The PDK used here is IHP SG13G2 with a modified .lib file: the timing, capacitance and power values were changed, while the .lef, .gds and wire RC files are unchanged. All results below are for the modified .lib, and differ from what the original PDK gives.

## src/rtl/pipeline_hazard_ctrl.sv

```systemverilog
`default_nettype none
// ============================================================================
// Module   : pipeline_hazard_ctrl
// Purpose  : Stall/flush sequencer for the 5-stage RV64 pipeline (load-use,
//            branch squash, data-memory freeze). Optional perf counters are
//            built when PERF_COUNTERS_EN is defined.
// Revision : 1.0 - initial release
// ============================================================================
module pipeline_hazard_ctrl #(
   parameter int LU_BUBBLES = 1,
   parameter int REG_AW     = 5,
   parameter int CNT_W      = 32
) (
   input  logic              clk,
   input  logic              reset,
   input  logic [REG_AW-1:0] id_rs1,
   input  logic [REG_AW-1:0] id_rs2,
   input  logic              id_uses_rs2,
   input  logic [REG_AW-1:0] ex_rd,
   input  logic              ex_mem_read,
   input  logic              ex_branch_taken,
   input  logic              mem_req,
   input  logic              mem_ready,
   output logic              pc_write,
   output logic              ifid_write,
   output logic              ifid_flush,
   output logic              idex_bubble,
   output logic              idex_flush,
   output logic              pipe_freeze,
   output logic              stall,
   output logic              flush,
   output logic [CNT_W-1:0]  stall_cycles,
   output logic [CNT_W-1:0]  flush_events
);

   localparam logic [1:0] c_st_run   = 2'd0;
   localparam logic [1:0] c_st_lu    = 2'd1;
   localparam logic [1:0] c_st_mem   = 2'd2;

   localparam logic [1:0] c_md_norm  = 2'd0;
   localparam logic [1:0] c_md_stall = 2'd1;
   localparam logic [1:0] c_md_flush = 2'd2;
   localparam logic [1:0] c_md_frz   = 2'd3;

   localparam logic [1:0] c_lu_init  = 2'(LU_BUBBLES - 1);

   logic [1:0] r_state;
   logic [1:0] r_saved;
   logic [1:0] r_lu_cnt;
   logic [1:0] w_state_nxt;
   logic [1:0] w_saved_nxt;
   logic [1:0] w_lu_cnt_nxt;
   logic [1:0] w_eff;
   logic [1:0] w_mode;
   logic       w_hazard;
   logic       w_mem_busy;

   assign w_hazard = ex_mem_read && (ex_rd != '0) &&
                     ((ex_rd == id_rs1) || (id_uses_rs2 && (ex_rd == id_rs2)));
   assign w_mem_busy = mem_req && !mem_ready;

   // In the mem_ready cycle the frozen state is already thawed and behaves as
   // the state saved on entry, so a held branch or pending stall acts at once.
   assign w_eff = ((r_state == c_st_mem) && mem_ready) ? r_saved : r_state;

   always_ff @(posedge clk or negedge reset) begin
      if (!reset) begin
         r_state  <= c_st_run;
         r_saved  <= c_st_run;
         r_lu_cnt <= 2'd0;
      end else begin
         r_state  <= w_state_nxt;
         r_saved  <= w_saved_nxt;
         r_lu_cnt <= w_lu_cnt_nxt;
      end
   end

   always_comb begin
      w_state_nxt  = r_state;
      w_saved_nxt  = r_saved;
      w_lu_cnt_nxt = r_lu_cnt;
      w_mode       = c_md_norm;
      if ((r_state == c_st_mem) && !mem_ready) begin
         w_mode = c_md_frz;
      end else begin
         case (w_eff)
            c_st_run: begin
               w_state_nxt = c_st_run;
               if (w_mem_busy) begin
                  w_mode      = c_md_frz;
                  w_state_nxt = c_st_mem;
                  w_saved_nxt = c_st_run;
               end else if (ex_branch_taken) begin
                  w_mode = c_md_flush;
               end else if (w_hazard) begin
                  w_mode       = c_md_stall;
                  w_lu_cnt_nxt = c_lu_init;
                  w_state_nxt  = (c_lu_init != 2'd0) ? c_st_lu : c_st_run;
               end
            end
            c_st_lu: begin
               if (w_mem_busy) begin
                  w_mode      = c_md_frz;
                  w_state_nxt = c_st_mem;
                  w_saved_nxt = c_st_lu;
               end else if (ex_branch_taken) begin
                  w_mode       = c_md_flush;
                  w_lu_cnt_nxt = 2'd0;
                  w_state_nxt  = c_st_run;
               end else begin
                  w_mode       = c_md_stall;
                  w_lu_cnt_nxt = r_lu_cnt - 2'd1;
                  w_state_nxt  = (r_lu_cnt <= 2'd1) ? c_st_run : c_st_lu;
               end
            end
            default: begin
               w_state_nxt  = c_st_run;
               w_lu_cnt_nxt = 2'd0;
            end
         endcase
      end
   end

   always_comb begin
      pc_write    = 1'b0;
      ifid_write  = 1'b0;
      ifid_flush  = 1'b0;
      idex_bubble = 1'b0;
      idex_flush  = 1'b0;
      pipe_freeze = 1'b0;
      stall       = 1'b0;
      flush       = 1'b0;
      if (reset) begin
         case (w_mode)
            c_md_frz: begin
               pipe_freeze = 1'b1;
               stall       = 1'b1;
            end
            c_md_flush: begin
               pc_write   = 1'b1;
               ifid_write = 1'b1;
               ifid_flush = 1'b1;
               idex_flush = 1'b1;
               flush      = 1'b1;
            end
            c_md_stall: begin
               idex_bubble = 1'b1;
               stall       = 1'b1;
            end
            default: begin
               pc_write   = 1'b1;
               ifid_write = 1'b1;
            end
         endcase
      end
   end

`ifdef PERF_COUNTERS_EN
   logic [CNT_W-1:0] r_stall_cycles;
   logic [CNT_W-1:0] r_flush_events;

   always_ff @(posedge clk or negedge reset) begin
      if (!reset) begin
         r_stall_cycles <= '0;
         r_flush_events <= '0;
      end else begin
         if (stall && (r_stall_cycles != '1))
            r_stall_cycles <= r_stall_cycles + CNT_W'(1);
         if (flush && (r_flush_events != '1))
            r_flush_events <= r_flush_events + CNT_W'(1);
      end
   end

   assign stall_cycles = r_stall_cycles;
   assign flush_events = r_flush_events;
`else
   assign stall_cycles = '0;
   assign flush_events = '0;
`endif

endmodule
`default_nettype wire
```

## config.mk

```make
export PLATFORM = ihp-sg13g2
export DESIGN_NAME = pipeline_hazard_ctrl
export DESIGN_NICKNAME = d
export VERILOG_FILES = /design/src/rtl/pipeline_hazard_ctrl.sv
export SDC_FILE = /design/constraint.sdc
export NUM_CORES = 1
export LEC_CHECK = 0
export BUFFER_PORTS_ARGS = -buffer_cell sg13g2_buf_4
export CORE_AREA = 22 22 85 88
export CTS_CLUSTER_DIAMETER = 40
export DETAILED_ROUTE_END_ITERATION = 10
export DIE_AREA = 0 0 107 110
export LIB_FILES = /design/modified/sg13g2_stdcell_typ_1p20V_25C.lib
export PLACE_DENSITY = 0.87
export SETUP_SLACK_MARGIN = 0.4
export SLEW_MARGIN = 10
export SYNTH_ARGS = -nofsm -noshare
export SYNTH_HDL_FRONTEND = slang
export SYNTH_SLANG_ARGS = --single-unit
export TNS_END_PERCENT = 1
```

## constraint.sdc

```tcl
create_clock -name clk -period 2.81 [get_ports clk]
set_clock_uncertainty 0.2 [all_clocks]
set_input_delay 0.562 -clock clk [delete_from_list [all_inputs] [get_ports clk]]
set_output_delay 0.562 -clock clk [all_outputs]
set_load 0.1 [all_outputs]
```

## ihp-sg13g2_excerpts/config.mk

```make
# From ihp-sg13g2/config.mk (excerpt)
# The design's config.mk overrides what is set with ?=.
export DONT_USE_CELLS += \
sg13g2_lgcp_1 \
sg13g2_sighold \
sg13g2_slgcp_1 \
sg13g2_dfrbp_2
export IO_PLACER_V ?= Metal2
export IO_PLACER_H ?= Metal3
export CORE_MARGIN ?= 17.5
export PLACE_DENSITY ?= 0.65
export MIN_ROUTING_LAYER    ?= Metal2
export MAX_ROUTING_LAYER    ?= Metal5
```

## ihp-sg13g2_excerpts/tech.lef

```lef
# From ihp-sg13g2/lef/sg13g2_tech.lef (excerpt)
LAYER Metal1
  TYPE ROUTING ;
  DIRECTION HORIZONTAL ;
  PITCH 0.42 ;
  WIDTH 0.16 ;
END Metal1
LAYER Metal2
  TYPE ROUTING ;
  DIRECTION VERTICAL ;
  PITCH 0.48 ;
  WIDTH 0.20 ;
END Metal2
LAYER Metal3
  TYPE ROUTING ;
  DIRECTION HORIZONTAL ;
  PITCH 0.42 ;
  WIDTH 0.20 ;
END Metal3
LAYER Metal4
  TYPE ROUTING ;
  DIRECTION VERTICAL ;
  PITCH 0.48 ;
  WIDTH 0.20 ;
END Metal4
LAYER Metal5
  TYPE ROUTING ;
  DIRECTION HORIZONTAL ;
  PITCH 0.42 ;
  WIDTH 0.20 ;
END Metal5
# From ihp-sg13g2/lef/sg13g2_stdcell.lef (excerpt)
SITE CoreSite
  CLASS CORE ;
  SIZE 0.48 BY 3.78 ;
END CoreSite
```

## ihp-sg13g2_excerpts/setRC.tcl

```tcl
# From ihp-sg13g2/setRC.tcl (excerpt)
# kohm/um and pF/um, for estimates until the routed wires are extracted.
set_layer_rc -layer Metal2 -resistance 2.53519E-03 -capacitance 1.69121E-04
set_layer_rc -layer Metal3 -resistance 1.54329E-03 -capacitance 1.82832E-04
set_layer_rc -layer Metal4 -resistance 6.31424E-04 -capacitance 1.66454E-04
set_layer_rc -layer Metal5 -resistance 6.84051E-04 -capacitance 8.57431E-05
set_wire_rc -signal -resistance 2.07259E-03 -capacitance 1.73072E-04
set_wire_rc -clock -resistance 2.48603E-03 -capacitance 1.44812E-04
```

## ihp-sg13g2_excerpts/modified/cells.lib

```liberty
/* Modified .lib (not the original IHP SG13G2 values) */
/* Excerpt of the modified library that the flow read. Cells: for some kinds of gate, the type with
   the most instances after synthesis of run 1. It also covers part of the worst setup path after
   synthesis of run 1. Delay tables are given for some arcs of that path, cut to the rows and
   columns near its slews and loads. Further tables are examples, with their first few index points
   only. Other cells, attributes and tables are omitted. */
/* /design/modified/sg13g2_stdcell_typ_1p20V_25C.lib (modified) */
library (sg13g2_stdcell_typ_1p20V_25C) {
  delay_model : table_lookup;
  capacitive_load_unit (1,pf);
  leakage_power_unit : "1pW";
  time_unit : "1ns";
  voltage_unit : "1V";
  nom_voltage : 1.2;
  power_lut_template (POWER_7x7ds1) {
    variable_1 : input_transition_time;
    variable_2 : total_output_net_capacitance;
  }
  lu_table_template (TIMING_DELAY_7x7ds1) {
    variable_1 : input_net_transition;
    variable_2 : total_output_net_capacitance;
  }
  power_lut_template (passive_POWER_7x1ds1) {
    variable_1 : input_transition_time;
  }
  cell (sg13g2_a21oi_1) {
    area : 9.072;
    cell_leakage_power : 269.021;
    pin (Y) {
      direction : "output";
      function : "!((A1*A2)+B1)";
      timing () {
        related_pin : "A1";
        timing_sense : negative_unate;
        timing_type : combinational;
        cell_rise (TIMING_DELAY_7x7ds1) {
          index_1 ("0.0186, 0.0966");
          index_2 ("0.001, 0.0234, 0.039");
          values ( \
            "0.0426883, 0.16262, 0.24455", \
            "0.0661095, 0.192157, 0.274473" \
          );
        }
      }
    }
    pin (A1) {
      direction : "input";
      capacitance : 0.00385782;
    }
    pin (A2) {
      direction : "input";
      capacitance : 0.00390335;
    }
    pin (B1) {
      direction : "input";
      capacitance : 0.00368421;
    }
  }
  cell (sg13g2_and2_1) {
    area : 9.072;
    cell_leakage_power : 326.136;
    pin (X) {
      direction : "output";
      function : "(A*B)";
      timing () {
        related_pin : "A";
        timing_sense : positive_unate;
        timing_type : combinational;
        cell_rise (TIMING_DELAY_7x7ds1) {
          index_1 ("0.0186, 0.0966");
          index_2 ("0.001, 0.0234, 0.039");
          values ( \
            "0.0643086, 0.13103, 0.173421", \
            "0.0955326, 0.163198, 0.205516" \
          );
        }
      }
    }
    pin (A) {
      direction : "input";
      capacitance : 0.0022883;
    }
    pin (B) {
      direction : "input";
      capacitance : 0.00228251;
    }
  }
  cell (sg13g2_buf_1) {
    area : 7.2576;
    cell_leakage_power : 194.158;
    pin (X) {
      direction : "output";
      function : "A";
      timing () {
        related_pin : "A";
        timing_sense : positive_unate;
        timing_type : combinational;
        cell_rise (TIMING_DELAY_7x7ds1) {
          index_1 ("1.263, 2.5074");
          index_2 ("0.0648, 0.108, 0.18");
          values ( \
            "0.605104, 0.773949, 1.05467", \
            "0.740708, 0.910042, 1.19251" \
          );
        }
      }
      internal_power () {
        related_pin : "A";
        rise_power (POWER_7x7ds1) {
          index_1 ("0.0186, 0.0966, 0.174");
          index_2 ("0.001, 0.0234, 0.039");
          values ( \
            "0.00537155, 0.00575695, 0.00574706", \
            "0.00511647, 0.00543236, 0.00550456", \
            "0.00515218, 0.00538392, 0.00539202" \
          );
        }
      }
    }
    pin (A) {
      direction : "input";
      capacitance : 0.00239919;
    }
  }
  cell (sg13g2_dfrbpq_1) {
    area : 48.9888;
    cell_leakage_power : 811.72;
    pin (Q) {
      direction : "output";
      function : "IQ";
      timing () {
        related_pin : "CLK";
        timing_sense : non_unate;
        timing_type : rising_edge;
        cell_rise (TIMING_DELAY_7x7ds1) {
          index_1 ("0.0186, 0.0966, 0.174");
          index_2 ("0.001, 0.0234, 0.039");
          values ( \
            "0.231342, 0.327903, 0.392011", \
            "0.286947, 0.384359, 0.448638", \
            "0.324937, 0.42217, 0.486433" \
          );
        }
      }
    }
    pin (CLK) {
      direction : "input";
      capacitance : 0.00288047;
      internal_power () {
        rise_power (passive_POWER_7x1ds1) {
          index_1 ("0.0186, 0.0966");
          values ( \
            "0.0082851, 0.00799537" \
          );
        }
      }
    }
    pin (D) {
      direction : "input";
      capacitance : 0.0014764;
    }
    pin (RESET_B) {
      direction : "input";
      capacitance : 0.00529013;
    }
    ff (IQ,IQN) {
      clear : "RESET_B'";
      clocked_on : "CLK";
      next_state : "D";
    }
  }
  cell (sg13g2_inv_1) {
    area : 5.4432;
    cell_leakage_power : 93.8748;
    pin (Y) {
      direction : "output";
      function : "!(A)";
      timing () {
        related_pin : "A";
        timing_sense : negative_unate;
        timing_type : combinational;
        cell_rise (TIMING_DELAY_7x7ds1) {
          index_1 ("0.0186, 0.0966, 0.174");
          index_2 ("0.001, 0.0234, 0.039");
          values ( \
            "0.0183026, 0.0755582, 0.114042", \
            "0.0354517, 0.113367, 0.153384", \
            "0.0440188, 0.143317, 0.188001" \
          );
        }
      }
    }
    pin (A) {
      direction : "input";
      capacitance : 0.00255203;
    }
  }
  cell (sg13g2_mux2_1) {
    area : 18.144;
    cell_leakage_power : 512.385;
    pin (X) {
      direction : "output";
      function : "(!S*A0)+(S*A1)";
      timing () {
        related_pin : "A0";
        timing_sense : positive_unate;
        timing_type : combinational;
        cell_rise (TIMING_DELAY_7x7ds1) {
          index_1 ("0.0186, 0.0966, 0.174");
          index_2 ("0.001, 0.0234, 0.039");
          values ( \
            "0.0715415, 0.135491, 0.175688", \
            "0.103701, 0.167952, 0.208236", \
            "0.125585, 0.190644, 0.231058" \
          );
        }
      }
    }
    pin (A0) {
      direction : "input";
      capacitance : 0.0025303;
    }
    pin (A1) {
      direction : "input";
      capacitance : 0.002625;
    }
    pin (S) {
      direction : "input";
      capacitance : 0.00459578;
    }
  }
  cell (sg13g2_nand2_1) {
    area : 7.2576;
    cell_leakage_power : 143.805;
    pin (Y) {
      direction : "output";
      function : "!(A*B)";
      timing () {
        related_pin : "A";
        timing_sense : negative_unate;
        timing_type : combinational;
        cell_rise (TIMING_DELAY_7x7ds1) {
          index_1 ("0.0186, 0.0966");
          index_2 ("0.001, 0.0234");
          values ( \
            "0.0229452, 0.0877289", \
            "0.0441427, 0.130808" \
          );
        }
      }
    }
    pin (A) {
      direction : "input";
      capacitance : 0.00288593;
    }
    pin (B) {
      direction : "input";
      capacitance : 0.00297812;
    }
  }
  cell (sg13g2_nor2_1) {
    area : 7.2576;
    cell_leakage_power : 150.921;
    pin (Y) {
      direction : "output";
      function : "!(A+B)";
      timing () {
        related_pin : "B";
        timing_sense : negative_unate;
        timing_type : combinational;
        cell_fall (TIMING_DELAY_7x7ds1) {
          index_1 ("0.0186, 0.0966");
          index_2 ("0.001, 0.0234");
          values ( \
            "0.0247907, 0.0833269", \
            "0.048812, 0.135353" \
          );
        }
      }
    }
    pin (A) {
      direction : "input";
      capacitance : 0.00398329;
    }
    pin (B) {
      direction : "input";
      capacitance : 0.00382397;
    }
  }
  cell (sg13g2_nor3_1) {
    area : 9.072;
    pin (Y) {
      direction : "output";
      function : "!(A+B+C)";
      timing () {
        related_pin : "A";
        timing_sense : negative_unate;
        timing_type : combinational;
        cell_rise (TIMING_DELAY_7x7ds1) {
          index_1 ("0.0186, 0.0966, 0.174");
          index_2 ("0.0648, 0.108, 0.18");
          values ( \
            "0.720408, 1.1468, 1.85737", \
            "0.752726, 1.17978, 1.89082", \
            "0.777576, 1.20473, 1.91603" \
          );
        }
      }
    }
    pin (A) {
      direction : "input";
      capacitance : 0.00394438;
    }
    pin (B) {
      direction : "input";
      capacitance : 0.00395916;
    }
    pin (C) {
      direction : "input";
      capacitance : 0.00379738;
    }
  }
  cell (sg13g2_o21ai_1) {
    area : 9.072;
    cell_leakage_power : 264.678;
    pin (Y) {
      direction : "output";
      function : "!((A1+A2)*B1)";
      timing () {
        related_pin : "A2";
        timing_sense : negative_unate;
        timing_type : combinational;
        cell_rise (TIMING_DELAY_7x7ds1) {
          index_1 ("0.0186, 0.0966");
          index_2 ("0.001, 0.0234");
          values ( \
            "0.0900651, 0.333201", \
            "0.135362, 0.388068" \
          );
        }
      }
    }
    pin (A1) {
      direction : "input";
      capacitance : 0.0030344;
    }
    pin (A2) {
      direction : "input";
      capacitance : 0.00300654;
    }
    pin (B1) {
      direction : "input";
      capacitance : 0.00288867;
    }
  }
  cell (sg13g2_or2_1) {
    area : 9.072;
    pin (X) {
      direction : "output";
      function : "(A+B)";
      timing () {
        related_pin : "B";
        timing_sense : positive_unate;
        timing_type : combinational;
        cell_rise (TIMING_DELAY_7x7ds1) {
          index_1 ("0.0966, 0.174, 0.3294, 0.6408");
          index_2 ("0.001, 0.0234, 0.039");
          values ( \
            "0.0880919, 0.155741, 0.200082", \
            "0.109949, 0.178457, 0.222633", \
            "0.14017, 0.212218, 0.256176", \
            "0.181397, 0.261394, 0.304995" \
          );
        }
      }
    }
    pin (A) {
      direction : "input";
      capacitance : 0.00232062;
    }
    pin (B) {
      direction : "input";
      capacitance : 0.00215929;
    }
  }
  cell (sg13g2_or4_1) {
    area : 14.5152;
    cell_leakage_power : 191.128;
    pin (X) {
      direction : "output";
      function : "(A+B+C+D)";
      timing () {
        related_pin : "A";
        timing_sense : positive_unate;
        timing_type : combinational;
        cell_fall (TIMING_DELAY_7x7ds1) {
          index_1 ("0.0186, 0.0966");
          index_2 ("0.001, 0.0234");
          values ( \
            "0.190051, 0.278758", \
            "0.21676, 0.305445" \
          );
        }
      }
    }
    pin (A) {
      direction : "input";
      capacitance : 0.00243258;
    }
    pin (B) {
      direction : "input";
      capacitance : 0.00234732;
    }
    pin (C) {
      direction : "input";
      capacitance : 0.00231653;
    }
    pin (D) {
      direction : "input";
      capacitance : 0.00223935;
    }
  }
  cell (sg13g2_tielo) {
    area : 7.2576;
    cell_leakage_power : 109.333;
    pin (L_LO) {
      direction : "output";
      function : "0";
    }
  }
  cell (sg13g2_xor2_1) {
    area : 14.5152;
    cell_leakage_power : 317.885;
    pin (X) {
      direction : "output";
      function : "(A^B)";
      timing () {
        related_pin : "A";
        timing_sense : non_unate;
        timing_type : combinational;
        cell_rise (TIMING_DELAY_7x7ds1) {
          index_1 ("0.0186, 0.0966, 0.174");
          index_2 ("0.001, 0.0234");
          values ( \
            "0.0968982, 0.314601", \
            "0.14411, 0.369216", \
            "0.173002, 0.415189" \
          );
        }
      }
      internal_power () {
        related_pin : "B";
        rise_power (POWER_7x7ds1) {
          index_1 ("0.0186, 0.0966, 0.174");
          index_2 ("0.001, 0.0234, 0.039");
          values ( \
            "0.00474979, 0.00446992, 0.00432523", \
            "0.00428399, 0.00424688, 0.0041534", \
            "0.00417995, 0.00419411, 0.0041255" \
          );
        }
      }
    }
    pin (A) {
      direction : "input";
      capacitance : 0.00775611;
    }
    pin (B) {
      direction : "input";
      capacitance : 0.00693307;
    }
  }
}
```

The following results are with the modified .lib, not the original.
== After elaboration in Yosys (flattened, before gate mapping) ==
Cells that the tools add are included.

* $lt $le $gt $ge: 1
* Mux-type cells: 32
* Reductions and logical operators: 14
* Bitwise operators: 1
* Eq/ne operators: 13
* $add $sub $neg: 1

{| class="wikitable"
|+ Operators by type and width
! kind !! number
|-
| two-way mux 2 bit || 15
|-
| one-hot mux 2 bit (2 select lines) || 4
|-
| two-way mux 1 bit || 13
|-
| inequality test 2 bit, second input constant || 6
|-
| equality test 5 bit || 2
|-
| equality test 2 bit, second input constant || 3
|-
| logical AND 1 bit || 6
|-
| AND reduction 5 bit || 1
|-
| nonzero test 5 bit || 1
|-
| equality test 2 x 1 -> 1 bit, second input constant || 2
|-
| AND reduction 4 bit || 1
|-
| less-or-equal comparator 2 x 1 -> 1 bit, second input constant || 1
|-
| zero test 2 bit || 1
|-
| nonzero test 2 bit || 1
|-
| OR reduction 2 bit || 1
|-
| subtractor 2 x 1 -> 2 bit, second input constant || 1
|-
| zero test 1 bit || 1
|-
| logical OR 1 bit || 1
|-
| NOT 1 bit || 1
|}

* Register bits: 6
* Input port bits: 22
* Word-level logic and storage cells: 65
* Output and inout bits: 72

== Logic depth before layout (Yosys ltp) ==
Gate-level depths: netlist of run 1.

* Depth after elaboration: 13
* Depth in mapped cells: 6
* Mapped depth without buffers: 5

== Least setup slack after synthesis of run 1 ==
No wires, ideal clock.

* Path type: input to output
* Start point: input port ex_rd[4]
* End point: output port idex_flush
* Data required time: 2048 ps
* Data arrival time: 3081 ps
* Setup slack: -1033 ps
* Buffers on the path: 1
* Stages on the path: 6
* Path through: or4_1 > o21ai_1 > or2_1 > nor2_1 > nor3_1 > buf_1

* Word-level cells in the longest chain between the ends: 12
* Elaborated cells on any way between the ends: 15
* Classes of those cells: eq/ne (3); mux (7); reduce/logical (5)

{| class="wikitable"
|+ RTL lines
! element !! line !! text
|-
| start, declared || 19 || <nowiki>input logic [REG_AW-1:0] ex_rd,</nowiki>
|-
| equality test 5 bit || 59 || <nowiki>((ex_rd == id_rs1) || (id_uses_rs2 && (ex_rd == id_rs2)));</nowiki>
|-
| logical AND 1 bit || 59 ||
|-
| logical OR 1 bit || 59 ||
|-
| logical AND 1 bit (*) || 58 || <nowiki>assign w_hazard = ex_mem_read && (ex_rd != '0) &&</nowiki>
|-
| two-way mux 1 bit (*) || 95 || <nowiki>end else if (w_hazard) begin</nowiki>
|-
| two-way mux 2 bit (*) || 93 || <nowiki>end else if (ex_branch_taken) begin</nowiki>
|-
| two-way mux 2 bit (*) || 89 || <nowiki>if (w_mem_busy) begin</nowiki>
|-
| one-hot mux 2 bit (2 select lines) (*) || 86 || <nowiki>case (w_eff)</nowiki>
|-
| two-way mux 2 bit (*) || 83 || <nowiki>if ((r_state == c_st_mem) && !mem_ready) begin</nowiki>
|-
| equality test 2 bit (*) || - ||
|-
| two-way mux 1 bit (*) (2 in series) || - ||
|-
| end, declared || 28 || <nowiki>output logic idex_flush,</nowiki>
|}

Every way passes the cells marked *; elsewhere a longest branch is shown, timed or not.

== Final worst setup path of run 1 ==
* Start point: input port id_rs2[4]
* End point: output port pipe_freeze

* Word-level cells in the longest chain between the ends: 12

{| class="wikitable"
|+ RTL lines
! element !! line !! text
|-
| start, declared || 17 || <nowiki>input logic [REG_AW-1:0] id_rs2,</nowiki>
|-
| equality test 5 bit || 59 ||
|-
| logical AND 1 bit || 59 ||
|-
| logical OR 1 bit || 59 ||
|-
| logical AND 1 bit || 58 ||
|-
| two-way mux 1 bit || 95 ||
|-
| two-way mux 2 bit || 93 ||
|-
| two-way mux 2 bit || 89 ||
|-
| one-hot mux 2 bit (2 select lines) || 86 ||
|-
| two-way mux 2 bit || 83 ||
|-
| equality test 2 bit || 134 || <nowiki>case (w_mode)</nowiki>
|-
| two-way mux 1 bit || 134 ||
|-
| two-way mux 1 bit || 133 || <nowiki>if (reset) begin</nowiki>
|-
| end, declared || 29 || <nowiki>output logic pipe_freeze,</nowiki>
|}

No other way between the ends.

== Cells and area after synthesis of run 1, for the excerpt's cell types ==
{| class="wikitable"
|+ Cells by type
! library cell !! number !! area of all instances (µm²)
|-
| buf_1 || 67 || 486.3
|-
| xor2_1 || 9 || 130.6
|-
| nor2_1 || 8 || 58.1
|-
| o21ai_1 || 6 || 54.4
|-
| dfrbpq_1 || 5 || 244.9
|-
| nand2_1 || 5 || 36.3
|-
| or4_1 || 3 || 43.5
|-
| a21oi_1 || 3 || 27.2
|-
| and2_1 || 3 || 27.2
|-
| or2_1 || 2 || 18.1
|-
| inv_1 || 2 || 10.9
|-
| mux2_1 || 1 || 18.1
|-
| nor3_1 || 1 || 9.1
|-
| tielo || 1 || 7.3
|-
| other types (12) || 20 || 237.6
|-
| all cells || 136 || 1409.8
|}

== Worst setup path after synthesis of run 1, arc by arc ==
No wires, ideal clock.

* Path type: input to output
* Input arrival: 0.5620 ns

{| class="wikitable"
|+ Arc by arc
! library cell !! arc !! edge in and out !! input slew (ns) !! output load (pF) !! cell delay (ns)
|-
| or4_1 || A -> X || fall -> fall || 0.0000 || 0.0028 || 0.1910
|-
| o21ai_1 || A2 -> Y || fall -> rise || 0.0424 || 0.0122 || 0.2271
|-
| or2_1 || B -> X || rise -> rise || 0.2412 || 0.0071 || 0.1421
|-
| nor2_1 || B -> Y || rise -> fall || 0.0472 || 0.0080 || 0.0552
|-
| nor3_1 || A -> Y || fall -> rise || 0.0698 || 0.1049 || 1.1374
|-
| buf_1 || A -> X || rise -> rise || 1.4747 || 0.1000 || 0.7658
|}

* Data arrival time: 3.0805 ns
* Data required time: 2.0480 ns
* Setup slack: -1.0325 ns

The following results are with the modified .lib, not the original.
==> out/summary.json, run 1 <==
{
  "worst_slack": {"value": 0.234, "unit": "ns"},
  "use_metal2": {"value": 13.1, "unit": "%"},
  "post-route-min-period": {"value": 2.58, "unit": "ns"},
  "grt_start_max_net_pins": {"value": 9},
  "power.static_leakage": {"value": 259, "unit": "nW"},
  "yosysUniqueCellTypes": {"value": 26},
  "post_route_cells_drive_above_1_share": {"value": 22.0, "unit": "%"},
  "clk_network_pwr_share": {"value": 12.3, "unit": "%"},
  "power.internal": {"value": 132, "unit": "uW"},
  "ir_drop": {"value": 1090, "unit": "uV"},
  "drt_iter0_markers": {"value": 73},
  "cts_sinks": {"value": 5},
  "clock_slew_at_the_register_clock_pins_of_the_worst_setup_and_hold_paths": {"value": 0.06, "unit": "ns"},
  "p_sw": {"value": 244, "unit": "uW"},
  "finalHoldWorstSlack": {"value": 0.252, "unit": "ns"},
  "first_global_vias": {"value": 762},
  "num_vias": {"value": 654},
  "final_nets": {"value": 191},
  "antennaDiodeCount": {"value": 0},
  "route.detailed.wl_per_inst": {"value": 25.2, "unit": "um"},
  "start_util": {"value": 34.9, "unit": "%"},
  "ctsHtreeMaxLevel": {"value": 1},
  "seq_power_share": {"value": 19.8, "unit": "%"},
  "crit_path_max_fanout": {"value": 3},
  "chipHeight": {"value": 110, "unit": "um"},
  "count_of_max_cap_constraint_violations": {"value": 0},
  "num-fill-cells": {"value": 263},
  "worst-path-buf-inv": {"value": 2},
  "hold_viol": {"value": 0},
  "status": {"value": "completed"},
  "ant_nets": {"value": 0},
  "tritoncts.num_buffers": {"value": 3},
  "worst_ep_arrival_time": {"value": 1.81, "unit": "ns"},
  "syn_warnings": {"value": 1},
  "dp_worst_setup_slack": {"value": 0.130, "unit": "ns"},
  "fmaxAchievable": {"value": 0.388, "unit": "GHz"},
  "critical_path_required": {"value": 2.05, "unit": "ns"},
  "timing.critical_path.slowest_stage_cell": {"value": "o21ai_1"},
  "syn-mean-instance-area": {"value": 10.4, "unit": "um2"},
  "firstDrtPassIters": {"value": 4},
  "n_tap_cell": {"value": 0},
  "ctsRootBufferMaster": {"value": "buf_2"},
  "setup-violations-final": {"value": 0},
  "multiInputGateArea": {"value": 671, "unit": "um2"},
  "most_frequent_cells_in_the_layout": {"value": "tielo, buf_4, xor2_1"},
  "layout_commonest_cell": {"value": "tielo"},
  "grt_antenna_before_repair": {"value": 0},
  "post_detailed_placement_half_perimeter_wirelength": {"value": 3820, "unit": "um"},
  "swShare": {"value": 64.7, "unit": "%"},
  "routabilityCongestion": {"value": 0.620},
  "yosys_register_bits": {"value": 5},
  "dpl.cell_count": {"value": 163},
  "grtUsageTotal": {"value": 5.04, "unit": "%"},
  "unrepaired_setup_endpoints_after_global_routing": {"value": "yes"},
  "critical_path.startpoint_type": {"value": "input pin"},
  "worstMarginPinSlew": {"value": 0.265, "unit": "ns"},
  "number_of_pins_with_negative_max_slew_slack_in_the_final_report": {"value": 0},
  "fin_util": {"value": 48.0, "unit": "%"},
  "grt_pass1_wl": {"value": 5980, "unit": "um"},
  "num_io_pins": {"value": 94},
  "clock_tree_from_tritoncts": {"value": "done"},
  "ys_seq_area_share": {"value": 17.4, "unit": "%"},
  "area.sequential": {"value": 245, "unit": "um2"},
  "finalWirelength": {"value": 4230, "unit": "um"},
  "deepest_clock_path_buffer_count": {"value": 2},
  "globalRoutemetal3Util": {"value": 7.68, "unit": "%"},
  "busiest_layer": {"value": "Metal2"},
  "floorplan.die.width": {"value": 107, "unit": "um"},
  "max_stage_delay": {"value": 0.27, "unit": "ns"},
  "crit_path_end_kind": {"value": "output pin"},
  "pins_over_their_fanout_limit": {"value": 0},
  "worst_hold_path_type": {"value": "reg -> reg"},
  "period_share": {"value": 91.7, "unit": "%"},
  "clk-insertion-delay-late": {"value": 0.22, "unit": "ns"},
  "synth_to_final_area_change": {"value": 37.5, "unit": "%"},
  "floorplan.die_area": {"value": 11800, "unit": "um2"},
  "number_of_design_rule_violations_left_after_detail_routing": {"value": 0},
  "synth.cell_area": {"value": 1410, "unit": "um2"},
  "number_of_non_filler_instances_in_the_completed_layout": {"value": 168},
  "cpLargestDelayFamily": {"value": "simple AND/OR/NAND/NOR gates"},
  "globalRouteOverflowTotal": {"value": 0},
  "cp_cell_sequence": {"value": "buf_4 > xor2_1 > nor4_2 > a22oi_1 > o21ai_1 > and4_1 > buf_8"},
  "timing.setup.critical_path_class": {"value": "in -> out"},
  "num_rows": {"value": 17},
  "core-area": {"value": 4040, "unit": "um2"},
  "p_per_area": {"value": 194, "unit": "nW/um2"},
  "metal4_track_utilization_from_global_routing": {"value": 0, "unit": "%"},
  "netlist_instances": {"value": 136},
  "timing.max_slew.rel_slack": {"value": 89.4, "unit": "%"},
  "count_of_buffers_inserted_at_the_top_level_ports": {"value": 29},
  "combinationalPowerShare": {"value": 67.9, "unit": "%"},
  "avgViaCountPerCell": {"value": 3.89}
}
-- layout make-up --
type                    count  area share (%)
inverters                   2           0.562
flip-flops and latches      5            12.6
repair buffers             32            26.3
clock buffers               4            1.87
multi-input cells          61            34.6
tie cells                  64            24.0
-- path summary, 6_finish.rpt --
| path | slack [ns] | from | endpoint | depth (start not counted) |
|---|---|---|---|---|
| min in group asynchronous | 0.75 | reset | r_saved[0] | 2 |
| worst max-delay path | 0.23 | id_rs2[4] | pipe_freeze | 7 |
| worst min register to register | 0.25 | r_saved[0] | r_saved[0] | 1 |
| max in group asynchronous | 1.63 | reset | r_lu_cnt[0] | 2 |
| worst max register to register | 1.26 | r_state[1] | r_lu_cnt[1] | 5 |
| worst min-delay path | 0.25 | r_saved[0] | r_saved[0] | 1 |
-- registers in the layout, indices dropped and copies added (netlist names) --
| register | count |
|---|---|
| r_lu_cnt | 2 |
| r_state | 2 |
| r_saved | 1 |
-- power groups by stage --
stage	clock, mW	combinational, mW	sequential, mW
2_1_floorplan	0	0.234	0.0751
3_3_place_gp	0	0.245	0.0757
3_5_place_dp	0	0.245	0.0758
4_1_cts	0.0470	0.250	0.0746
5_1_grt	0.0490	0.265	0.0751
6_report	0.0462	0.255	0.0747
-- Yosys cell counts (all sizes together) --
| cell | number | area, um2 |
|---|---|---|
| or2 | 2 | 18.1 |
| tielo | 1 | 7.26 |
| and2 | 3 | 27.2 |
| nor4 | 3 | 43.5 |
| and4 | 1 | 14.5 |
| or4 | 3 | 43.5 |
| a221oi | 1 | 14.5 |
| and3 | 2 | 25.4 |
| xnor2 | 1 | 14.5 |
| inv | 2 | 10.9 |
| nor2 | 8 | 58.1 |
| a21oi | 3 | 27.2 |
| nand2 | 5 | 36.3 |
| nand3 | 1 | 9.07 |
| nor3 | 2 | 25.4 |
| a21o | 2 | 25.4 |
| a22oi | 1 | 10.8 |
| nor2b | 3 | 27.2 |
| mux2 | 1 | 18.1 |
| dfrbpq | 5 | 245 |
| nand2b | 4 | 36.3 |
| buf | 67 | 486 |
| xor2 | 9 | 131 |
| o21ai | 6 | 54.4 |
-- metal layers --
| layer | routed length [um] | vias to the layer above | part of all wire [%] |
|---|---|---|---|
| Metal5 | 0 | - | 0 |
| Metal4 | 27 | 0 | 0.64 |
| Metal3 | 1840 | 10 | 44 |
| Metal2 | 2360 | 262 | 56 |
| Metal1 | - | 382 | - |
-- timing repair --
action,CTS,global route
setup buffers,0,1
hold buffers,0,0
pin swaps,7,5
resized for setup,6,0
hold endpoints to repair,0,0
setup endpoints to repair,8,8
-- through the flow --
stage          instance area (um2)  power [mW]  setup TNS (ns)
2_1_floorplan                 1910       0.309          -0.655
3_3_place_gp                  1830       0.320               0
3_5_place_dp                  1830       0.321               0
4_1_cts                       1930       0.371               0
5_1_grt                       1940       0.389               0
6_report                      1940       0.376               0
-- cells by family after synthesis --
group           count (synthesis)  share of synthesized area [%]
buf+inv                        69                           35.3
simple gates                   37                           25.9
compound gates                 13                           9.39
xor+xnor                       10                           10.3
flops                           5                           17.4
mux                             1                           1.29
other cells                     1                          0.515
(Power assumes the default switching activity.)
==> inputs of run 2 (changes only) <==
--- a/config.mk
+++ b/config.mk
@@ -6,12 +6,12 @@
 export NUM_CORES = 1
 export LEC_CHECK = 0
 export BUFFER_PORTS_ARGS = -buffer_cell sg13g2_buf_4
-export CORE_AREA = 22 22 85 88
+export CORE_MARGIN = 22
+export CORE_UTILIZATION = 34
 export CTS_CLUSTER_DIAMETER = 40
 export DETAILED_ROUTE_END_ITERATION = 10
-export DIE_AREA = 0 0 107 110
 export LIB_FILES = /design/modified/sg13g2_stdcell_typ_1p20V_25C.lib
-export PLACE_DENSITY = 0.87
+export PLACE_DENSITY = 0.86
 export SETUP_SLACK_MARGIN = 0.4
 export SLEW_MARGIN = 10
 export SYNTH_ARGS = -nofsm -noshare
==> constraint.sdc (replaced) <==
create_clock -name clk -period 2.2 [get_ports clk]
set_clock_uncertainty 0.2 [all_clocks]
set_input_delay 0.44 -clock clk [delete_from_list [all_inputs] [get_ports clk]]
set_output_delay 0.44 -clock clk [all_outputs]
set_load 0.1 [all_outputs]
The following results are with the modified .lib, not the original.
==> out/summary.json, run 2 (synthesis results as in run 1) <==
{
  "globalRouteOverflowTotal": {"value": 0, "change": "unchanged"},
  "power.internal": {"value": 174, "unit": "uW", "change": "+32%"},
  "synth_to_final_area_change": {"value": 41.8, "unit": "%"},
  "timing.critical_path.slowest_stage_cell": {"value": "o21ai_1"},
  "floorplan.die.width": {"value": 108, "unit": "um", "change": "+1.3%"},
  "timing.max_slew.rel_slack": {"value": 89.5, "unit": "%", "change": "about the same"},
  "p_sw": {"value": 310, "unit": "uW", "change": "+27%"},
  "period_share": {"value": 105, "unit": "%"},
  "start_util": {"value": 36.5, "unit": "%", "change": "+1.6 points"},
  "area.sequential": {"value": 245, "unit": "um2", "change": "unchanged"},
  "multiInputGateArea": {"value": 675, "unit": "um2", "change": "+0.54%"},
  "cp_cell_sequence": {"value": "buf_8 > xor2_1 > nor4_2 > a22oi_1 > o21ai_1 > and4_1 > buf_8"},
  "crit_path_end_kind": {"value": "output pin"},
  "violated_checks": {"value": "setup timing"},
  "antennaDiodeCount": {"value": 0, "change": "unchanged"},
  "grtUsageTotal": {"value": 4.99, "unit": "%", "change": "-0.049 points"},
  "firstDrtPassIters": {"value": 4, "change": "unchanged"},
  "ff2ff_setup_slack": {"value": 0.64, "unit": "ns", "change": "-0.62 ns"},
  "critical_path_required": {"value": 1.56, "unit": "ns", "change": "-0.49 ns"},
  "worst_hold_path_type": {"value": "reg -> reg"},
  "clock_slew_at_the_register_clock_pins_of_the_worst_setup_and_hold_paths": {"value": 0.05, "unit": "ns", "change": "about the same"},
  "reg_top3": {"value": "r_lu_cnt (2), r_state (2), r_saved (1)"},
  "num_rows": {"value": 16, "change": "-1"},
  "timing.setup.critical_path_class": {"value": "in -> out"},
  "power.static_leakage": {"value": 233, "unit": "nW", "change": "-9.9%"},
  "crit_path_max_fanout": {"value": 3, "change": "unchanged"},
  "count_of_buffers_inserted_at_the_top_level_ports": {"value": 29, "change": "unchanged"},
  "final_nets": {"value": 194, "change": "+1.6%"},
  "worstMarginPinSlew": {"value": 0.263, "unit": "ns", "change": "-0.00216 ns"},
  "number_of_design_rule_violations_left_after_detail_routing": {"value": 0, "change": "unchanged"},
  "hold_viol": {"value": 0, "change": "unchanged"},
  "drt_iter0_markers": {"value": 25, "change": "-66%"},
  "num_vias": {"value": 656, "change": "+0.31%"},
  "grt_start_max_net_pins": {"value": 8, "change": "-1"},
  "deepest_clock_path_buffer_count": {"value": 2, "change": "unchanged"},
  "num_io_pins": {"value": 94, "change": "unchanged"},
  "critical_path.startpoint_type": {"value": "input pin"},
  "chipHeight": {"value": 108, "unit": "um", "change": "-1.5%"},
  "n_tap_cell": {"value": 0, "change": "unchanged"},
  "post-route-min-period": {"value": 2.32, "unit": "ns"},
  "ir_drop": {"value": 1110, "unit": "uV", "change": "+2.1%"},
  "max_stage_delay": {"value": 0.28, "unit": "ns", "change": "about the same"},
  "worst_ep_arrival_time": {"value": 1.68, "unit": "ns", "change": "-0.13 ns"},
  "number_of_pins_with_negative_max_slew_slack_in_the_final_report": {"value": 0, "change": "unchanged"},
  "p_per_area": {"value": 242, "unit": "nW/um2", "change": "+25%"},
  "finalWirelength": {"value": 4240, "unit": "um", "change": "+0.26%"},
  "r2r_path_end": {"value": "r_lu_cnt[1]"},
  "postCtsSetupRepairBufs": {"value": 0, "change": "unchanged"},
  "post_detailed_placement_half_perimeter_wirelength": {"value": 3900, "unit": "um", "change": "+2.2%"},
  "floorplan.die_area": {"value": 11700, "unit": "um2", "change": "-0.18%"},
  "placedInstanceArea": {"value": 1860, "unit": "um2", "change": "+1.6%"},
  "crit_start": {"value": "ex_rd[4]"},
  "clk_network_pwr_share": {"value": 11.7, "unit": "%", "change": "-0.6 points"},
  "worst-path-buf-inv": {"value": 2, "change": "unchanged"},
  "fmaxAchievable": {"value": 0.432, "unit": "GHz"},
  "num-fill-cells": {"value": 251, "change": "-4.6%"},
  "clk-insertion-delay-late": {"value": 0.21, "unit": "ns", "change": "about the same"},
  "reg2reg_depth": {"value": 6, "change": "+1"},
  "cts_sinks": {"value": 5, "change": "unchanged"},
  "grt_pass1_wl": {"value": 6120, "unit": "um", "change": "+2.3%"},
  "ant_nets": {"value": 0, "change": "unchanged"},
  "min-delay-start": {"value": "r_saved[0]"},
  "cp.depth": {"value": 7, "change": "unchanged"},
  "seq_power_share": {"value": 19.7, "unit": "%", "change": "about the same"},
  "status": {"value": "finished, violations left"},
  "unrepaired_setup_endpoints_after_global_routing": {"value": "yes"},
  "ctsHtreeMaxLevel": {"value": 1, "change": "unchanged"},
  "first_global_vias": {"value": 756, "change": "-0.79%"},
  "tritoncts.num_buffers": {"value": 3, "change": "unchanged"},
  "setup-violations-final": {"value": 6, "change": "+6"},
  "core-area": {"value": 3860, "unit": "um2", "change": "-4.4%"},
  "combinationalPowerShare": {"value": 68.6, "unit": "%", "change": "+0.7 points"},
  "pins_over_their_fanout_limit": {"value": 0, "change": "unchanged"},
  "total_power": {"value": 485, "unit": "uW", "change": "+29%"},
  "avgViaCountPerCell": {"value": 3.84, "change": "-1.5%"},
  "routabilityCongestion": {"value": 0.632, "change": "+1.9%"},
  "ctsRootBufferMaster": {"value": "buf_2"},
  "clock_tree_from_tritoncts": {"value": "done"},
  "swShare": {"value": 64.0, "unit": "%", "change": "-0.77 points"},
  "regToRegStartpoint": {"value": "r_state[1]"},
  "post_route_cells_drive_above_1_share": {"value": 22.2, "unit": "%", "change": "+0.20 points"},
  "cpLargestDelayFamily": {"value": "simple AND/OR/NAND/NOR gates"},
  "critical_path.endpoint": {"value": "pipe_freeze"},
  "count_of_max_cap_constraint_violations": {"value": 0, "change": "unchanged"},
  "cp_common_cell": {"value": "buf_8"},
  "worst_slack": {"value": -0.117, "unit": "ns", "change": "-0.351 ns"},
  "layout_commonest_cell": {"value": "tielo"},
  "fin_area": {"value": 2000, "unit": "um2", "change": "+3.2%"},
  "route.detailed.wl_per_inst": {"value": 24.8, "unit": "um", "change": "-1.5%"},
  "most_frequent_cells_in_the_layout": {"value": "tielo, buf_4, xor2_1"},
  "grt_antenna_before_repair": {"value": 0, "change": "unchanged"}
}
run 2: metrics by stage:
step	util, %	worst slack [ns]	hold slack, ns	setup TNS, ns	instances
2_1_floorplan	-	-0.601	0.196	-2.00	199
3_3_place_gp	48.1	-0.149	0.228	-0.622	167
3_5_place_dp	48.1	-0.200	0.230	-0.737	167
4_1_cts	51.0	-0.0998	0.251	-0.446	171
5_1_grt	51.8	-0.176	0.284	-0.973	171
6_report	51.8	-0.117	0.244	-0.465	171
run 2: worst min-delay path by stage:
stage | end | slack [ns] | cells after the start
global route | r_saved[0] | 0.28 | 1
finish | r_saved[0] | 0.24 | 1
detailed placement | r_saved[0] | 0.23 | 1
global placement | r_saved[0] | 0.23 | 1
CTS | r_saved[0] | 0.25 | 1
floorplan | r_saved[0] | 0.20 | 1
run 2: metal layers:
layer   wire length (um)  track usage (%)  vias to the layer above
Metal3              2100             8.66                        4
Metal2              2140             11.7                      265
Metal5                 0                0                        -
Metal1                 -                -                      387
Metal4                 5                0                        0
run 2: power groups by stage:
stage | logic, mW | registers (mW) | clock network (mW)
final | 0.333 | 0.0954 | 0.0568
after global routing | 0.343 | 0.0955 | 0.0630
after CTS | 0.321 | 0.0953 | 0.0574
after detailed placement | 0.315 | 0.0967 | 0
after global placement | 0.313 | 0.0968 | 0
after floorplan | 0.299 | 0.0960 | 0
run 2: timing repair:
item                       CTS  global route
setup endpoints to repair    8             8
hold buffers                 0             0
pin swaps                    7             2
resized for setup            7             4
run 2: cell type report:
cell class / instances / area share [%]
multi-input combinational: 61 / 33.8
inverter: 2 / 0.544
tie: 64 / 23.2
timing repair buffer: 35 / 28.4
sequential: 5 / 12.3
clock buffer: 4 / 1.81
==> inputs of run 3 (changes only) <==
--- a/config.mk
+++ b/config.mk
@@ -7,12 +7,13 @@
 export LEC_CHECK = 0
 export BUFFER_PORTS_ARGS = -buffer_cell sg13g2_buf_4
 export CORE_MARGIN = 22
-export CORE_UTILIZATION = 34
+export CORE_UTILIZATION = 35
+export CTS_BUF_LIST = sg13g2_buf_4
 export CTS_CLUSTER_DIAMETER = 40
 export DETAILED_ROUTE_END_ITERATION = 10
 export LIB_FILES = /design/modified/sg13g2_stdcell_typ_1p20V_25C.lib
-export PLACE_DENSITY = 0.86
-export SETUP_SLACK_MARGIN = 0.4
+export PLACE_DENSITY = 0.88
+export SETUP_SLACK_MARGIN = 0.5
 export SLEW_MARGIN = 10
 export SYNTH_ARGS = -nofsm -noshare
 export SYNTH_HDL_FRONTEND = slang
The following results are with the modified .lib, not the original.
==> out/summary.json, run 3 (synthesis results as in run 1) <==
{
  "worst-path-buf-inv": {"value": 2, "change": "unchanged"},
  "ctsRootBufferMaster": {"value": "buf_4"},
  "route.detailed.wl_per_inst": {"value": 25.4, "unit": "um", "change": "+2.4%"},
  "num_rows": {"value": 16, "change": "unchanged"},
  "grtUsageTotal": {"value": 5.15, "unit": "%", "change": "+0.16 points"},
  "timing.critical_path.slowest_stage_cell": {"value": "o21ai_1"},
  "finalWirelength": {"value": 4340, "unit": "um", "change": "+2.4%"},
  "status": {"value": "finished, violations left"},
  "number_of_design_rule_violations_left_after_detail_routing": {"value": 0, "change": "unchanged"},
  "finalHoldWorstSlack": {"value": 0.237, "unit": "ns", "change": "-0.00641 ns"},
  "reg2reg_depth": {"value": 6, "change": "unchanged"},
  "cts_sinks": {"value": 5, "change": "unchanged"},
  "hold-path-cell-count": {"value": 1, "change": "unchanged"},
  "power.static_leakage": {"value": 231, "unit": "nW", "change": "-1.0%"},
  "first_global_vias": {"value": 743, "change": "-1.7%"},
  "num_vias": {"value": 658, "change": "+0.30%"},
  "num_io_pins": {"value": 94, "change": "unchanged"},
  "p_per_area": {"value": 244, "unit": "nW/um2", "change": "+0.77%"},
  "cp_cell_sequence": {"value": "buf_16 > xor2_1 > nor4_2 > a22oi_1 > o21ai_1 > and4_1 > buf_8"},
  "cts.hold.buffers_added": {"value": 0, "change": "unchanged"},
  "clock_slew_at_the_register_clock_pins_of_the_worst_setup_and_hold_paths": {"value": 0.04, "unit": "ns", "change": "about the same"},
  "post_detailed_placement_half_perimeter_wirelength": {"value": 3850, "unit": "um", "change": "-1.3%"},
  "cpLargestDelayFamily": {"value": "simple AND/OR/NAND/NOR gates"},
  "number_of_pins_with_negative_max_slew_slack_in_the_final_report": {"value": 0, "change": "unchanged"},
  "ctsHtreeMaxLevel": {"value": 1, "change": "unchanged"},
  "deepest_clock_path_buffer_count": {"value": 2, "change": "unchanged"},
  "ir_drop": {"value": 1430, "unit": "uV", "change": "+29%"},
  "count_of_max_cap_constraint_violations": {"value": 0, "change": "unchanged"},
  "setup-violations-final": {"value": 6, "change": "unchanged"},
  "firstDrtPassIters": {"value": 4, "change": "unchanged"},
  "unrepaired_setup_endpoints_after_global_routing": {"value": "yes"},
  "count_of_buffers_inserted_at_the_top_level_ports": {"value": 29, "change": "unchanged"},
  "final_nets": {"value": 194, "change": "unchanged"},
  "crit_path_end_kind": {"value": "output pin"},
  "fmaxAchievable": {"value": 0.439, "unit": "GHz", "change": "+1.6%"},
  "worst_ep_arrival_time": {"value": 1.64, "unit": "ns", "change": "-0.04 ns"},
  "cp.depth": {"value": 7, "change": "unchanged"},
  "pins_over_their_fanout_limit": {"value": 0, "change": "unchanged"},
  "routabilityCongestion": {"value": 0.630, "change": "-0.30%"},
  "layout_commonest_cell": {"value": "tielo"},
  "number_of_non_filler_instances_in_the_completed_layout": {"value": 171, "change": "unchanged"},
  "chipHeight": {"value": 107, "unit": "um", "change": "-0.85%"},
  "violated_checks": {"value": "setup timing"},
  "n_tap_cell": {"value": 0, "change": "unchanged"},
  "clock_tree_from_tritoncts": {"value": "done"},
  "timing.setup.critical_path_class": {"value": "in -> out"},
  "tritoncts.num_buffers": {"value": 3, "change": "unchanged"},
  "antennaDiodeCount": {"value": 0, "change": "unchanged"},
  "hold_viol": {"value": 0, "change": "unchanged"},
  "dpl.cell_count": {"value": 166, "change": "-0.60%"},
  "worst_slack": {"value": -0.0797, "unit": "ns", "change": "+0.0368 ns"},
  "start_util": {"value": 36.8, "unit": "%", "change": "+0.28 points"},
  "worstMarginPinSlew": {"value": 0.220, "unit": "ns", "change": "-0.0430 ns"},
  "dp_worst_setup_slack": {"value": -0.177, "unit": "ns", "change": "+0.0228 ns"},
  "globalRouteOverflowTotal": {"value": 0, "change": "unchanged"},
  "drt_iter0_markers": {"value": 57, "change": "+130%"},
  "grt_antenna_before_repair": {"value": 0, "change": "unchanged"},
  "period_share": {"value": 104, "unit": "%", "change": "-1.7 points"},
  "grt_pass1_wl": {"value": 6000, "unit": "um", "change": "-2.0%"},
  "floorplan.die.width": {"value": 107, "unit": "um", "change": "-0.85%"},
  "reg_top3": {"value": "r_lu_cnt (2), r_state (2), r_saved (1)"},
  "floorplan.die_area": {"value": 11500, "unit": "um2", "change": "-1.7%"},
  "ant_nets": {"value": 0, "change": "unchanged"},
  "avgViaCountPerCell": {"value": 3.85, "change": "+0.30%"},
  "critical_path.startpoint_type": {"value": "input pin"},
  "most_frequent_cells_in_the_layout": {"value": "tielo, buf_4, xor2_1"},
  "max_stage_delay": {"value": 0.23, "unit": "ns", "change": "-0.05 ns"},
  "post_route_cells_drive_above_1_share": {"value": 24.0, "unit": "%", "change": "+1.8 points"},
  "worst_hold_path_type": {"value": "reg -> reg"},
  "synth_to_final_area_change": {"value": 46.3, "unit": "%"},
  "core-area": {"value": 3830, "unit": "um2", "change": "-0.75%"},
  "critical_path_required": {"value": 1.56, "unit": "ns", "change": "about the same"},
  "timing.max_slew.rel_slack": {"value": 91.2, "unit": "%", "change": "+1.7 points"},
  "clk-insertion-delay-late": {"value": 0.23, "unit": "ns", "change": "+0.02 ns"},
  "grt_start_max_net_pins": {"value": 8, "change": "unchanged"},
  "post-route-min-period": {"value": 2.28, "unit": "ns", "change": "-0.0368 ns"},
  "crit_path_max_fanout": {"value": 3, "change": "unchanged"}
}
-- run 3: cell count changes in the layout (fill, tap and decap cells not counted), sizes merged --
cell	before	now
buf	39	38
inv	2	3
-- run 3: area by class of cell --
type,count,area [um2]
clock buffers,3,43.5
clock inverters,1,5.44
fillers,232,1770
inverters,2,10.9
multi-input cells,61,686
flip-flops and latches,5,249
tie cells,64,464
repair buffers,35,604
-- run 3: repair_timing --
item                       CTS  global route
setup buffers                1             0
hold endpoints to repair     0             0
setup endpoints to repair    8            10
resized for setup           10             6
pin swaps                    9             3
-- run 3: layer usage --
layer | track usage [%] | up-vias | wire, um
Metal5 | 0 | - | 0
Metal4 | 0 | 0 | 23
Metal3 | 8.58 | 8 | 2030
Metal2 | 12.5 | 262 | 2290
Metal1 | - | 388 | -
-- run 3: path summary, 6_finish.rpt --
check	start	to	slack, ns
worst min-delay path	r_saved[0]	r_saved[0]	0.24
max in group asynchronous	reset	r_lu_cnt[0]	1.23
worst max register to register	r_state[1]	r_lu_cnt[1]	0.64
worst min register to register	r_saved[0]	r_saved[0]	0.24
worst max-delay path	id_rs2[2]	pipe_freeze	-0.08
min in group asynchronous	reset	r_state[0]	0.54
-- run 3: where the power goes --
group          switching, mW  internal, mW
Clock                 0.0255        0.0481
Sequential           0.00295        0.0932
Combinational          0.284        0.0504
-- run 3: stage by stage --
stage                     area (um2)  TNS (ns)  utilization, %  total power [mW]
after floorplan                 1910     -2.00               -             0.395
final                           2060    -0.330            53.8             0.504
after CTS                       2000    -0.349            52.3             0.493
after global placement          1850    -0.548            48.2             0.410
after global routing            2060     -1.33            53.8             0.524
after detailed placement        1850    -0.724            48.2             0.411
